--- src/rtl/mem_access_ctrl_pkg.sv ---
// Purpose : shared size codes, FSM state encoding and alignment helper for the
//           data-memory access controller and its lane aligner.
// Latency : n/a (declarations only).
// Backpr. : n/a.
// Also provides the WIDTH macro used by the datapath (32-bit, 4 byte lanes).

`ifndef WIDTH
`define WIDTH 32
`endif

package mem_access_ctrl_pkg;

  localparam logic [1:0] SZ_BYTE = 2'b00;
  localparam logic [1:0] SZ_HALF = 2'b01;
  localparam logic [1:0] SZ_WORD = 2'b10;

  typedef enum logic [2:0] {
    ST_IDLE   = 3'd0,
    ST_RD     = 3'd1,
    ST_RMW_RD = 3'd2,
    ST_WR     = 3'd3,
    ST_DONE   = 3'd4
  } state_t;

  // True when the low address bits break natural alignment for the size.
  function automatic logic is_misaligned(input logic [1:0] size,
                                         input logic [1:0] addr_lo);
    return ((size == SZ_HALF) && addr_lo[0]) ||
           ((size == SZ_WORD) && (addr_lo != 2'b00));
  endfunction

endpackage

--- src/rtl/mem_lane_align.sv ---
// Purpose : combinational lane logic; extracts and sign/zero-extends load data
//           from a memory word, and merges store data into a read word.
// Latency : 0 cycles (pure combinational).
// Backpr. : none; outputs follow inputs.
// Ports   : addr_lo/size/is_signed select the lanes; rd_word is the memory word,
//           st_data the right-aligned store data; ld_data/mrg_word are results.

module mem_lane_align
  import mem_access_ctrl_pkg::*;
(
  input  logic [1:0]        addr_lo,
  input  logic [1:0]        size,
  input  logic              is_signed,
  input  logic [`WIDTH-1:0] rd_word,
  input  logic [`WIDTH-1:0] st_data,
  output logic [`WIDTH-1:0] ld_data,
  output logic [`WIDTH-1:0] mrg_word
);

  logic [7:0]  byte_sel;
  logic [15:0] half_sel;

  // Half accesses ignore addr_lo[0]: lanes {2*a1+1, 2*a1}.
  assign byte_sel = rd_word[{addr_lo, 3'b000} +: 8];
  assign half_sel = rd_word[{addr_lo[1], 4'b0000} +: 16];

  always_comb begin
    ld_data  = rd_word;
    mrg_word = st_data;
    case (size)
      SZ_BYTE: begin
        ld_data  = {{(`WIDTH-8){is_signed & byte_sel[7]}}, byte_sel};
        mrg_word = rd_word;
        mrg_word[{addr_lo, 3'b000} +: 8] = st_data[7:0];
      end
      SZ_HALF: begin
        ld_data  = {{(`WIDTH-16){is_signed & half_sel[15]}}, half_sel};
        mrg_word = rd_word;
        mrg_word[{addr_lo[1], 4'b0000} +: 16] = st_data[15:0];
      end
      default: begin
        ld_data  = rd_word;
        mrg_word = st_data;
      end
    endcase
  end

endmodule

--- src/rtl/mem_access_ctrl.sv ---
// Purpose : initiator-side load/store controller for a word-wide little-endian
//           memory; sub-word stores use read-modify-write.
// Latency : accept->ack 2 cycles (load, word store), 3 cycles (sub-word store).
// Backpr. : one request at a time; req is ignored while busy, nothing queues.
// Ports   : req/req_* request in; busy/ack/rdata/err status out;
//           MemRd/MemWr/Addr/W_data/R_data memory port (R_data combinational).
// Option  : MISALIGN_TRAP_EN -- misaligned half/word accesses complete at once
//           with ack+err and no memory strobe; otherwise they are aligned down.

module mem_access_ctrl
  import mem_access_ctrl_pkg::*;
#(
  parameter int DATA_W = `WIDTH,
  parameter int ADDR_W = 32
) (
  input  logic              clk,
  input  logic              rst,
  input  logic              req,
  input  logic              req_we,
  input  logic [1:0]        req_size,
  input  logic              req_signed,
  input  logic [ADDR_W-1:0] req_addr,
  input  logic [DATA_W-1:0] req_wdata,
  output logic              busy,
  output logic              ack,
  output logic [DATA_W-1:0] rdata,
  output logic              err,
  output logic              MemRd,
  output logic              MemWr,
  output logic [ADDR_W-1:0] Addr,
  output logic [DATA_W-1:0] W_data,
  input  logic [DATA_W-1:0] R_data
);

  state_t            state, state_nx;
  logic [ADDR_W-1:0] addr_q;
  logic [1:0]        size_q;
  logic              sgn_q;
  logic [DATA_W-1:0] wdata_q;
  logic [DATA_W-1:0] merge_q;
  logic [DATA_W-1:0] rdata_q;
  logic [1:0]        size_n;
  logic              trap_hit;
  logic [DATA_W-1:0] ld_data;
  logic [DATA_W-1:0] mrg_word;

  // Size code 11 behaves exactly like a word access.
  assign size_n = (req_size == 2'b11) ? SZ_WORD : req_size;

`ifdef MISALIGN_TRAP_EN
  logic err_q;
  assign trap_hit = is_misaligned(size_n, req_addr[1:0]);
  assign err      = (state == ST_DONE) && err_q;
`else
  assign trap_hit = 1'b0;
  assign err      = 1'b0;
`endif

  mem_lane_align u_align (
    .addr_lo   (addr_q[1:0]),
    .size      (size_q),
    .is_signed (sgn_q),
    .rd_word   (R_data),
    .st_data   (wdata_q),
    .ld_data   (ld_data),
    .mrg_word  (mrg_word)
  );

  always_ff @(posedge clk) begin
    if (rst) begin
      state   <= ST_IDLE;
      addr_q  <= '0;
      size_q  <= SZ_BYTE;
      sgn_q   <= 1'b0;
      wdata_q <= '0;
      merge_q <= '0;
      rdata_q <= '0;
`ifdef MISALIGN_TRAP_EN
      err_q   <= 1'b0;
`endif
    end else begin
      state <= state_nx;
      if ((state == ST_IDLE) && req) begin
        addr_q  <= req_addr;
        size_q  <= size_n;
        sgn_q   <= req_signed;
        wdata_q <= req_wdata;
`ifdef MISALIGN_TRAP_EN
        err_q   <= trap_hit;
`endif
      end
      if (state == ST_RD)     rdata_q <= ld_data;
      if (state == ST_RMW_RD) merge_q <= mrg_word;
    end
  end

  always_comb begin
    state_nx = state;
    case (state)
      ST_IDLE: begin
        if (req) begin
          if (trap_hit)              state_nx = ST_DONE;
          else if (!req_we)          state_nx = ST_RD;
          else if (size_n == SZ_WORD) state_nx = ST_WR;
          else                       state_nx = ST_RMW_RD;
        end
      end
      ST_RD:     state_nx = ST_DONE;
      ST_RMW_RD: state_nx = ST_WR;
      ST_WR:     state_nx = ST_DONE;
      ST_DONE:   state_nx = ST_IDLE;
      default:   state_nx = ST_IDLE;
    endcase
  end

  // Strobes decode straight from state so a reset edge drops them next cycle.
  assign MemRd  = (state == ST_RD) || (state == ST_RMW_RD);
  assign MemWr  = (state == ST_WR);
  assign busy   = (state == ST_RD) || (state == ST_RMW_RD) || (state == ST_WR);
  assign ack    = (state == ST_DONE);
  assign Addr   = {addr_q[ADDR_W-1:2], 2'b00};
  assign W_data = !MemWr ? '0 : ((size_q == SZ_WORD) ? wdata_q : merge_q);
  assign rdata  = rdata_q;

endmodule

--- config.mk ---
export PLATFORM = asap7
export DESIGN_NAME = mem_access_ctrl
export DESIGN_NICKNAME = d
export VERILOG_FILES = /design/src/rtl/mem_access_ctrl_pkg.sv /design/src/rtl/mem_lane_align.sv /design/src/rtl/mem_access_ctrl.sv
export SDC_FILE = /design/constraint.sdc
export NUM_CORES = 1
export LEC_CHECK = 0
export BUFFER_PORTS_ARGS = -buffer_cell BUFx4_ASAP7_75t_R
export CORE_MARGIN = 1
export CORE_UTILIZATION = 50
export CORNER = WC
export DETAILED_ROUTE_END_ITERATION = 6
export PLACE_DENSITY_LB_ADDON = 0.12
export SLEW_MARGIN = 40
export SYNTH_ARGS = -nofsm -noshare
export SYNTH_HDL_FRONTEND = slang
export SYNTH_HIERARCHICAL = 1
export SYNTH_MINIMUM_KEEP_SIZE = 0
export SYNTH_SLANG_ARGS = --single-unit
--- constraint.sdc ---
# times in ps, capacitances in fF
create_clock -name clk -period 665 [get_ports clk]
set_clock_uncertainty 15 [all_clocks]
set_input_delay 33.25 -clock clk [delete_from_list [all_inputs] [get_ports clk]]
set_output_delay 33.25 -clock clk [all_outputs]
set_load 5 [all_outputs]
# Yosys cells after proc, flatten, opt, wreduce, memory -nomap -nowiden
# Index checks and enable logic that the tools add are counted.
# totals
regBits	134
latch_bits	0
mem_bits_rw	0
romBits	0
in_bits	103
memories	0
# op_classes
n_addsub	2
n_mul	0
n_div	0
magnitude_cmp	0
n_eq_ne	9
shift	6
n_mux	11
bitwise_logic	2
reduce_logical	6
# ops
cell	count
case mux 32 bit (2 select lines)	2
bitwise mux 32 bit	2
2-to-1 mux 32 bit	2
variable shift 16 x 7 -> 32 bit, first input constant	1
variable shift 8 x 7 -> 32 bit, first input constant	1
indexed part select 16 x 7 -> 32 bit	1
indexed part select 32 x 6 -> 16 bit	1
indexed part select 32 x 6 -> 8 bit	1
indexed part select 8 x 7 -> 32 bit	1
negation 5 -> 7 bit	2
case mux 3 bit (3 select lines)	1
equality test 2 bit, second input constant	3
equality test 3 x 2 -> 1 bit, second input constant	2
2-to-1 mux 2 bit	2
equality test 3 x 1 -> 1 bit, second input constant	1
equality test 3 bit, second input constant	1
zero test 3 bit	1
2-to-1 mux 3 bit	1
bitwise AND 1 bit	2
equality test 2 x 1 -> 1 bit, second input constant	1
zero test 2 bit	1
logical OR 1 bit	2
inequality test 2 bit, second input constant	1
OR reduction 2 bit	1
2 further kinds	2

# Logic depth before layout (Yosys ltp)
# Gate-level depths: netlist of the first run.
# logic_depth
ltp_word	7
ltp_mapped	13
ltp_nobuf	7

# By module
# The synthesis of the first run kept the hierarchy.
# modules_own_cells
module	n_inst	cells_per_inst	area_each_um2
mem_access_ctrl	1	848	104.262
mem_lane_align	1	228	22.905

# Worst setup path before layout of the first run
# OpenSTA, ideal clock, no wires.
# synth_path
path_kind	reg2reg
start	register size_q[0]
end	register merge_q[13]
setup_time_ps	8.5
t_arrival_ps	535.0
path_slack_ps	106.5
stages_incl_launch_ff	14
path_buffers	6
cell_sequence	DFFHQNx1 > BUFx2 > BUFx2 > INVx1 > BUFx6f > NOR2x1 > BUFx6f > AND2x2 > BUFx6f > AO32x1 > AO21x1 > OR3x1 > OA211x2 > BUFx2
# synth_via
elab_chain_cells	2
word_cells_on_any_way	3
cone_classes	1 x eq/ne; 1 x mux; 1 x reduce/logical
# synth_rtl
item	line	text
from (decl)	mem_access_ctrl.sv:37	logic [1:0] size_q;
from (signal assigned)	mem_access_ctrl.sv:85	size_q <= size_n;
equality test 2 x 1 -> 1 bit or zero test 2 bit (tied branches)	mem_lane_align.sv:30	case (size)
case mux 32 bit (2 select lines) (*)	mem_lane_align.sv:30	
net mrg_word[13]	mem_access_ctrl.sv:45	logic [DATA_W-1:0] mrg_word;
to (signal assigned)	mem_access_ctrl.sv:93	if (state == ST_RMW_RD) merge_q <= mrg_word;
to (decl)	mem_access_ctrl.sv:40	logic [DATA_W-1:0] merge_q;
# The timed path passes the listed nets; every way through them passes the cells marked *.
# A chain may end at the register's enable or synchronous reset.

# Worst setup path after layout of the first run
# layout_path
start	register size_q[1]
end	output W_data[26]
# layout_via
elab_chain_cells	3
# layout_rtl
item	line	text
equality test 2 bit	mem_access_ctrl.sv:122	assign W_data = !MemWr ? '0 : ((size_q == SZ_WORD) ? wdata_q : merge_q);
2-to-1 mux 32 bit (2 in a row)	mem_access_ctrl.sv:122	
to (decl)	mem_access_ctrl.sv:31	output logic [DATA_W-1:0] W_data,
# No other way between the ends.

==> reports/metrics.yaml, run 1 <==
floorplanning:
  ios: 204
  core_area_um2: 249
  start_util_pct: 51.1
  die_area_um2: 322
  dieHeight_um: 17.9
  row_count: 58
  die_w_um: 17.9
placed_design:
  placed_cells: 1189
  port_buffers: 200
  gp_congestion: 0.575
  dpl.hpwl_um: 2170
critical_path:
  cpPeakStageDelay_ps: 85
  path_delay_family: "buffers and inverters"
  required_ps: 617
  crit_slowest_cell: "BUFx3"
  critical_path_arrival_ps: 584
  crit_chain: "INVx2, BUFx3, NAND2x1, BUFx5, AOI211x1, BUFx4"
  path_buf_inv: 4
  crit_fanout: 40
  worst_r2r_path_depth: 6
  crit_type: "reg -> out"
  end_kind: "output pin"
  cp_num_cells: 6
  start_kind: "register"
final_layout:
  diodes: 0
  layout_commonest_cell: "BUFx4"
  nFillCells: 1411
  final_util_pct: 61.2
  nets: 1379
  final_cells: 1405
  layout_common_cells: "202 x BUFx4, 188 x BUFx2, 136 x INVx1"
  area_delta_synth_final_pct: 19.6
  drive_above_1_share_pct: 53.1
logic_synthesis:
  synth.distinct_cells: 29
  synth_seq_cells: 134
  synth_comb_area_leader: "compound AO/OA/AOI/OAI gates"
  synth-compound-area-share_pct: 27.3
  ys.warnings.count: 33
  syn_inst: 1076
  ys_seq_area_share_pct: 30.7
  avgSynthCellArea_um2: 0.118
  synth_xor_area_share_pct: 0
  yosys.area_share.simple_pct: 20.0
  synthAdderAreaFrac_pct: 0
  synthFlopType: "DFFHQNx1"
  synth_top_cell_area_share_pct: 30.7
  syn_area_um2: 127
  yosys-top-cells-area: "DFFHQNx1 31%, OA211x2 9.2%, BUFx2 8.9%"
  synth_area_leader_cell: "DFFHQNx1"
  async_flop_share_pct: 0
cts:
  clk_transition_reported_paths_ps: 24
  clkLatencyLatePin_ps: 126
  htreeDepth: 4
  clock_sinks: 134
  tritoncts: "done"
  cts_made_buffers: 17
  cts_buffer_depth: 2
  cts_root_buffer: "BUFx4"
drt:
  drt-m2-wl_um: 1280
  drt-wirelength-per-cell_um: 2.26
  first_pass_iters: 4
  drc: 0
  ant_nets: 0
  routed-wl-m3_um: 1400
  drt-initial-drc-count: 274
  num_vias: 10300
  viasPerCell: 7.34
  m4WireLength_um: 363
  finalWirelength_um: 3180
sta:
  finalCriticalPeriod_ps: 632
  relSlewSlack_pct: 44.0
  hold_ws_ps: 4.78
  rsz0062_at_grt: "false"
  timing.final.crit_share_pct: 95.0
  setup_viol_count_final: 0
  tns_ps: 0
  max_freq_mhz: 1580
  worst_pin_slew_ps: 179
  maxSlewViolCount: 0
  hold_violations: 0
grt:
  grt_max_degree: 66
  grt_pass1_wl_um: 4800
  grt.overflow.total: 0
  track_usage_pct: 11.6
  grt_pass1_vias: 9360
power:
  total_power_w: 0.000630
  p_leak_nw: 2130
  powerDensity_nw_per_um2: 4150
  peakVddDrop_mv: 2.29
hold_path:
  hold_path_class: "in -> reg"
  holdPathStages: 4
status:
  outcome: "finished clean"
run:
  cap_viol_max_count: 0
[layout make-up]
type,count,area [µm²],share of cell area [%]
clock inverter,8,1.05,0.690
multi-input combinational,574,60.1,39.5
tap,116,3.38,2.22
timing repair buffer,405,36.7,24.2
clock buffer,24,5.28,3.47
sequential,134,39.1,25.7
tie,3,0.131,0.0863
inverter,141,6.27,4.12
[Yosys cell counts, types with 4 or more instances]
master,n
INVx1,139
NAND2x1,4
OR3x1,36
AND5x1,32
BUFx2,156
DFFHQNx1,134
OA211x2,100
AO21x1,109
AO222x2,15
OR2x2,80
AOI211x1,33
BUFx6f,58
AND3x1,55
AO221x2,8
AO32x1,22
AND2x2,30
NOR2x1,37
BUFx12f,5
BUFx3,6
[worst reg2reg max path, stage by stage (launching register included)]
cell,delay (ps)
DFFHQNx1,81
INVx2,55
BUFx3,101
AO21x1,121
AO221x2,83
AND5x1,61
AO21x1,26
[final timing paths]
kind / from / endpoint / slack (ps)
worst max-delay path: size_q[1]$_SDFFE_PP0P_ / W_data[26] / 33
worst min-delay path: req_wdata[8] / wdata_q[8]$_SDFFE_PP0P_ / 5
worst max register to register: size_q[1]$_SDFFE_PP0P_ / rdata[10]$_SDFFE_PP0P_ / 100
worst min register to register: rdata[31]$_SDFFE_PP0P_ / rdata[31]$_SDFFE_PP0P_ / 94
[power breakdown]
group / switching [W] / internal [W] / total (W) / leakage, nW
registers: 0.00000836 / 0.000212 / 0.000221 / 363
logic: 0.0000880 / 0.0000972 / 0.000187 / 1640
clock network: 0.0000848 / 0.000138 / 0.000223 / 125
[kinds of logic (layout without fill, tap and decap cells)]
group / Yosys count / count (layout)
buf+inv: 367 / 578
flops: 134 / 134
other cells: 1 / 3
compound gates: 296 / 296
simple gates: 278 / 278
[stage by stage]
stage | setup slack [ps] | area (µm²)
after floorplan | 107 | 127
after global placement | 117 | 131
after detailed placement | 110 | 131
after CTS | 10.9 | 148
after global routing | 13.6 | 152
final | 33.1 | 152
[sequential cells by signal, summed over array words and instances (netlist names)]
register	cells
addr_q	32
merge_q	32
rdata	32
wdata_q	32
state	3
size_q	2
sgn_q	1
[timing repair]
item	CTS	global route
setup buffers	0	0
gates resized for setup	1	2
endpoints found under the setup margin	1	21
endpoints found under the hold margin	74	23
hold buffers	151	23
[per-layer routing]
layer / vias up / share of wire, % / track usage (%)
M7: - / 0 / 0
M6: 0 / 0 / 0
M5: 0 / 4.4 / 3.70
M4: 145 / 11 / 3.61
M3: 763 / 44 / 21.0
M2: 5400 / 40 / 28.7
M1: 4000 / - / -
Note: power is estimated with default switching activity, not from simulation.
==> run 2: changes to the inputs <==
Settings changed: CORE_UTILIZATION 50 to 55.
==> run 2 against run 1 <==
  * Via count fell by 1.2%
  * Critical path depth unchanged
  * Sequential power hardly changed
  * Largest cell class unchanged
  * Worst setup slack better by 16 ps
  * Sequential share of layout area up 0.55 points
  * Wire length shrank 1.0%
  * Clock-buffer cell count rose by 3
  * Power is 4.3% lower
  * First-iteration DRC count rose by 15%
  * Highest routed layer is now M6
==> reports/metrics.yaml, run 2 (synthesized netlist as in run 1, its figures left out) <==
status:
  outcome: "finished clean"
final_layout:
  nFillCells: 1243  # -12%
  layout_common_cells: "201 x BUFx4, 170 x BUFx2, 136 x INVx1"
  nets: 1356  # -1.7%
  layout_commonest_cell: "BUFx4"
  drive_above_1_share_pct: 52.3  # -0.89 points
  diodes: 0  # unchanged
  area_delta_synth_final_pct: 17.1
grt:
  grt_max_degree: 64  # -3.0%
  grt_pass1_vias: 9305  # -0.59%
  track_usage_pct: 12.5  # +0.95 points
  grt_pass1_wl_um: 4820  # +0.44%
  grt.overflow.total: 0  # unchanged
critical_path:
  required_ps: 617  # about the same
  crit_type: "reg -> out"
  reg2reg_slack_ps: 97  # -4 ps
  end_kind: "output pin"
  start_kind: "register"
  worst_r2r_path_depth: 7  # +1
  critical_path_arrival_ps: 567  # -16 ps
  crit_fanout: 24  # -40%
floorplanning:
  dieHeight_um: 17.2  # -4.1%
  row_count: 56  # -3.4%
  die_w_um: 17.2  # -4.1%
  core_area_um2: 229  # -7.7%
  ios: 204  # unchanged
  start_util_pct: 55.4  # +4.3 points
  die_area_um2: 296  # -8.1%
cts:
  clock_sinks: 134  # unchanged
  cts_root_buffer: "BUFx4"
  clkLatencyLatePin_ps: 127  # about the same
  cts_setup_buffers: 0  # unchanged
  clk_transition_reported_paths_ps: 23  # about the same
  tritoncts: "done"
  cts_buffer_depth: 2  # unchanged
  htreeDepth: 4  # unchanged
  post_cts_resized: 0  # -1
  hold_buffers: 140  # -7.3%
  cts_made_buffers: 17  # unchanged
sta:
  hold_violations: 0  # unchanged
  tns_ps: 0  # unchanged
  rsz0062_at_grt: "false"
  max_freq_mhz: 1620  # +2.6%
  worst_pin_slew_ps: 186  # +6.77 ps
  timing.final.crit_share_pct: 92.6  # -2.4 points
  finalCriticalPeriod_ps: 616  # -16.2 ps
  relSlewSlack_pct: 41.9  # -2.1 points
  setup_viol_count_final: 0  # unchanged
  maxSlewViolCount: 0  # unchanged
power:
  p_leak_nw: 2070  # -2.7%
  peakVddDrop_mv: 1.62  # -29%
  powerDensity_nw_per_um2: 4050  # -2.2%
  total_power_w: 0.000603  # -4.3%
drt:
  drc: 0  # unchanged
  first_pass_iters: 6  # +2
  num_vias: 10200  # -1.2%
  drt-wirelength-per-cell_um: 2.28  # +1.0%
  viasPerCell: 7.39  # +0.79%
  finalWirelength_um: 3140  # -1.0%
  ant_nets: 0  # unchanged
  drt-initial-drc-count: 315  # +15%
hold_path:
  holdPathStages: 3  # -1
  hold_path_class: "in -> reg"
placed_design:
  port_buffers: 200  # unchanged
  gp_congestion: 0.587  # +2.1%
  dpl.hpwl_um: 2190  # +1.0%
run:
  cap_viol_max_count: 0  # unchanged
## run 2: changes by cell type in the layout (fill, tap and decap cells not counted), sizes merged
cell     change
BUF         -20
CKINVDC      -1
INV          -3
## run 2: worst paths after layout
kind                      startpoint                       to
max            state[1]$_SDFFE_PP0P_               W_data[26]
min                              rst   rdata[21]$_SDFFE_PP0P_
max reg2reg   size_q[0]$_SDFFE_PP0P_   rdata[14]$_SDFFE_PP0P_
min reg2reg  addr_q[14]$_SDFFE_PP0P_  addr_q[14]$_SDFFE_PP0P_
## run 2: per-layer routing
metal | global-route usage (%) | vias up | routed length, µm
M2 | 31.0 | 5305 | 1220
M6 | 0 | 0 | 1
M4 | 3.84 | 144 | 378
M3 | 23.3 | 778 | 1430
M7 | 0 | - | 0
M1 | - | 3953 | -
M5 | 3.40 | 2 | 117
## run 2: layout make-up
| cell class | instances | area (µm²) | area share [%] |
|---|---|---|---|
| multi-input cells | 574 | 60.1 | 40.3 |
| flip-flops and latches | 134 | 39.1 | 26.3 |
| repair buffers | 382 | 34.6 | 23.3 |
| inverters | 141 | 6.27 | 4.21 |
| clock buffers | 27 | 5.07 | 3.41 |
| well taps | 112 | 3.27 | 2.19 |
| clock inverters | 4 | 0.321 | 0.215 |
| tie cells | 3 | 0.131 | 0.0881 |
## run 2: where the power goes
part / leakage [nW] / total (W) / switching, W / internal (W)
Combinational: 1600 / 0.000183 / 0.0000866 / 0.0000946
Sequential: 363 / 0.000222 / 0.00000878 / 0.000212
Clock: 108 / 0.000199 / 0.0000749 / 0.000124
## run 2: through the flow
stage / hold WS [ps] / utilization [%] / worst slack (ps) / instances / cell area (µm²)
after floorplan: 46.4 / - / 107 / 1078 / 127
after global placement: 83.9 / 57.2 / 118 / 1187 / 131
after detailed placement: 84.4 / 57.6 / 112 / 1193 / 132
after CTS: 1.35 / 64.4 / 52.8 / 1364 / 148
after global routing: 0.115 / 64.9 / 31.1 / 1377 / 149
final: 2.72 / 64.9 / 49.3 / 1377 / 149
## run 2: critical path, cell delays in order, from the launching register on
cell and delay [ps]:
DFFHQNx2 150, OR3x1 60, BUFx3 42, BUFx12 51, BUFx12 52, AOI211x1 25, BUFx4 50
==> run 3: changes to the inputs <==
==> constraint.sdc (replaced) <==
# times in ps, capacitances in fF
create_clock -name clk -period 665 [get_ports clk]
set_clock_uncertainty 15 [all_clocks]
set_input_delay 133 -clock clk [delete_from_list [all_inputs] [get_ports clk]]
set_output_delay 133 -clock clk [all_outputs]
set_load 5 [all_outputs]
==> run 3 against run 2 <==
  * Critical path depth is 2 lower
  * Critical path type unchanged
  * Critical endpoint is now W_data[11]
  * Sequential power hardly changed
  * Register-to-register slack worse by 62 ps
  * Hold slack better by 51 ps
  * Wire length is 5.9% lower
  * Clock power is 14% higher
  * Sequential share of layout area is 1.9 points higher
  * Combinational power is 8% lower
==> reports/metrics.yaml, run 3 (synthesized netlist as in run 1, its figures left out) <==
status:
  outcome: "finished clean"
sta:
  finalCriticalPeriod_ps: 644  # +28.2 ps
  max_freq_mhz: 1550  # -4.4%
  hold_ws_ps: 54.1  # +51.4 ps
  maxSlewViolCount: 0  # unchanged
  setup_viol_count_final: 0  # unchanged
  timing.final.crit_share_pct: 96.8  # +4.2 points
  relSlewSlack_pct: 42.2  # +0.33 points
  hold_violations: 0  # unchanged
  rsz0062_at_grt: "false"
  tns_ps: 0  # unchanged
  worst_pin_slew_ps: 185  # -1.06 ps
floorplanning:
  dieHeight_um: 17.2  # unchanged
  core_area_um2: 229  # unchanged
  die_w_um: 17.2  # unchanged
  ios: 204  # unchanged
  start_util_pct: 55.4  # unchanged
  row_count: 56  # unchanged
  die_area_um2: 296  # unchanged
critical_path:
  crit_chain: "NAND2x1, BUFx3, AOI211x1, BUFx4"
  crit_fanout: 20  # -17%
  crit_type: "reg -> out"
  cpPeakStageDelay_ps: 140  # -10 ps
  start_kind: "register"
  required_ps: 517  # -100 ps
  crit_slowest_cell: "DFFHQNx2"
  end_kind: "output pin"
  critical_path_arrival_ps: 496  # -72 ps
placed_design:
  dpl_cell_area_um2: 132  # -0.45%
  placed_cells: 1189  # -0.34%
  gp_congestion: 0.585  # -0.26%
  dpl.hpwl_um: 2150  # -1.9%
  port_buffers: 200  # unchanged
drt:
  drc: 0  # unchanged
  ant_nets: 0  # unchanged
  num_vias: 9513  # -6.6%
  viasPerCell: 7.77  # +5.1%
  first_pass_iters: 4  # -2
  finalWirelength_um: 2960  # -5.9%
  drt-wirelength-per-cell_um: 2.42  # +5.9%
  drt-initial-drc-count: 310  # -1.6%
run:
  cap_viol_max_count: 0  # unchanged
final_layout:
  nets: 1202  # -11%
  drive_above_1_share_pct: 45.8  # -6.5 points
  final_cell_area_um2: 139  # -6.9%
  final_cells: 1224  # -11%
  area_delta_synth_final_pct: 9.05
  layout_commonest_cell: "BUFx4"
  diodes: 0  # unchanged
  nFillCells: 1270  # +2.2%
  layout_common_cells: "190 x BUFx4, 135 x INVx1, 131 x DFFHQNx1"
power:
  total_power_w: 0.000617  # +2.2%
  powerDensity_nw_per_um2: 4450  # +9.7%
  p_leak_nw: 1940  # -6.3%
  peakVddDrop_mv: 1.58  # -2.0%
grt:
  track_usage_pct: 11.9  # -0.64 points
  grt_pass1_wl_um: 4560  # -5.4%
  grt_max_degree: 68  # +6.3%
  grt_pass1_vias: 8463  # -9.0%
  grt.overflow.total: 0  # unchanged
cts:
  hold_buffers: 0  # -100%
  clk_transition_reported_paths_ps: 23  # about the same
  cts_buffer_depth: 2  # unchanged
  clock_sinks: 134  # unchanged
  htreeDepth: 4  # unchanged
  cts_root_buffer: "BUFx4"
  cts_made_buffers: 17  # unchanged
  tritoncts: "done"
  clkLatencyLatePin_ps: 123  # -4 ps
hold_path:
  hold_path_class: "in -> reg"
[run 3: cell count changes in the layout (fill, tap and decap cells not counted), sizes merged]
cell	change
BUF	-157
INV	+3
CKINVDC	+1
[run 3: layer usage]
layer / track usage [%] / up-vias / routed length, µm
M7: 0 / - / 0
M3: 20.8 / 785 / 1270
M1: - / 3646 / -
M2: 30.6 / 4953 / 1200
M4: 3.70 / 129 / 371
M5: 3.63 / 0 / 119
M6: 0 / 0 / 0
[run 3: final timing paths]
| path | slack [ps] | from | to | cells past startpoint |
|---|---|---|---|---|
| worst max register to register | 35 | size_q[0]$_SDFFE_PP0P_ | rdata[14]$_SDFFE_PP0P_ | 7 |
| worst min-delay path | 54 | req_we | state[0]$_SDFFE_PP0P_ | 3 |
| worst min register to register | 94 | rdata[21]$_SDFFE_PP0P_ | rdata[21]$_SDFFE_PP0P_ | 2 |
| worst max-delay path | 21 | size_q[0]$_SDFFE_PP0P_ | W_data[11] | 4 |
[run 3: final cells by class]
type	instances	area, µm²	share of cell area (%)
Clock buffer	24	5.51	3.97
Clock inverter	8	1.01	0.725
Inverter	141	6.30	4.54
Multi-Input combinational cell	574	60.1	43.3
Sequential cell	134	39.1	28.2
Tap cell	112	3.27	2.36
Tie cell	3	0.131	0.0946
Timing Repair Buffer	228	23.3	16.8
[run 3: what timing repair did]
item                       CTS  global route
setup endpoints to repair   33            32
setup buffers                2             1
gates cloned                 0             0
resized for setup            4            17
[run 3: worst max-delay path, delay by kind of cell (launching register included)]
kind	cells	cell delay (ps)
DFF	1	140
buffers and inverters	2	135
AOI/OAI and AO/OA	1	53
and+or+nand+nor	1	39
[run 3: power breakdown]
group          switching, W  internal [W]
Combinational     0.0000831     0.0000844
Clock             0.0000829      0.000144
Sequential       0.00000823      0.000212
Total              0.000174      0.000441
[run 3: metrics by stage]
| stage | setup slack, ps | util, % |
|---|---|---|
| after floorplan | 107 | - |
| after global placement | 61.1 | 57.1 |
| after detailed placement | 57.6 | 57.4 |
| after CTS | 9.93 | 60.3 |
| after global routing | 0.877 | 60.4 |
| final | 21.1 | 60.4 |
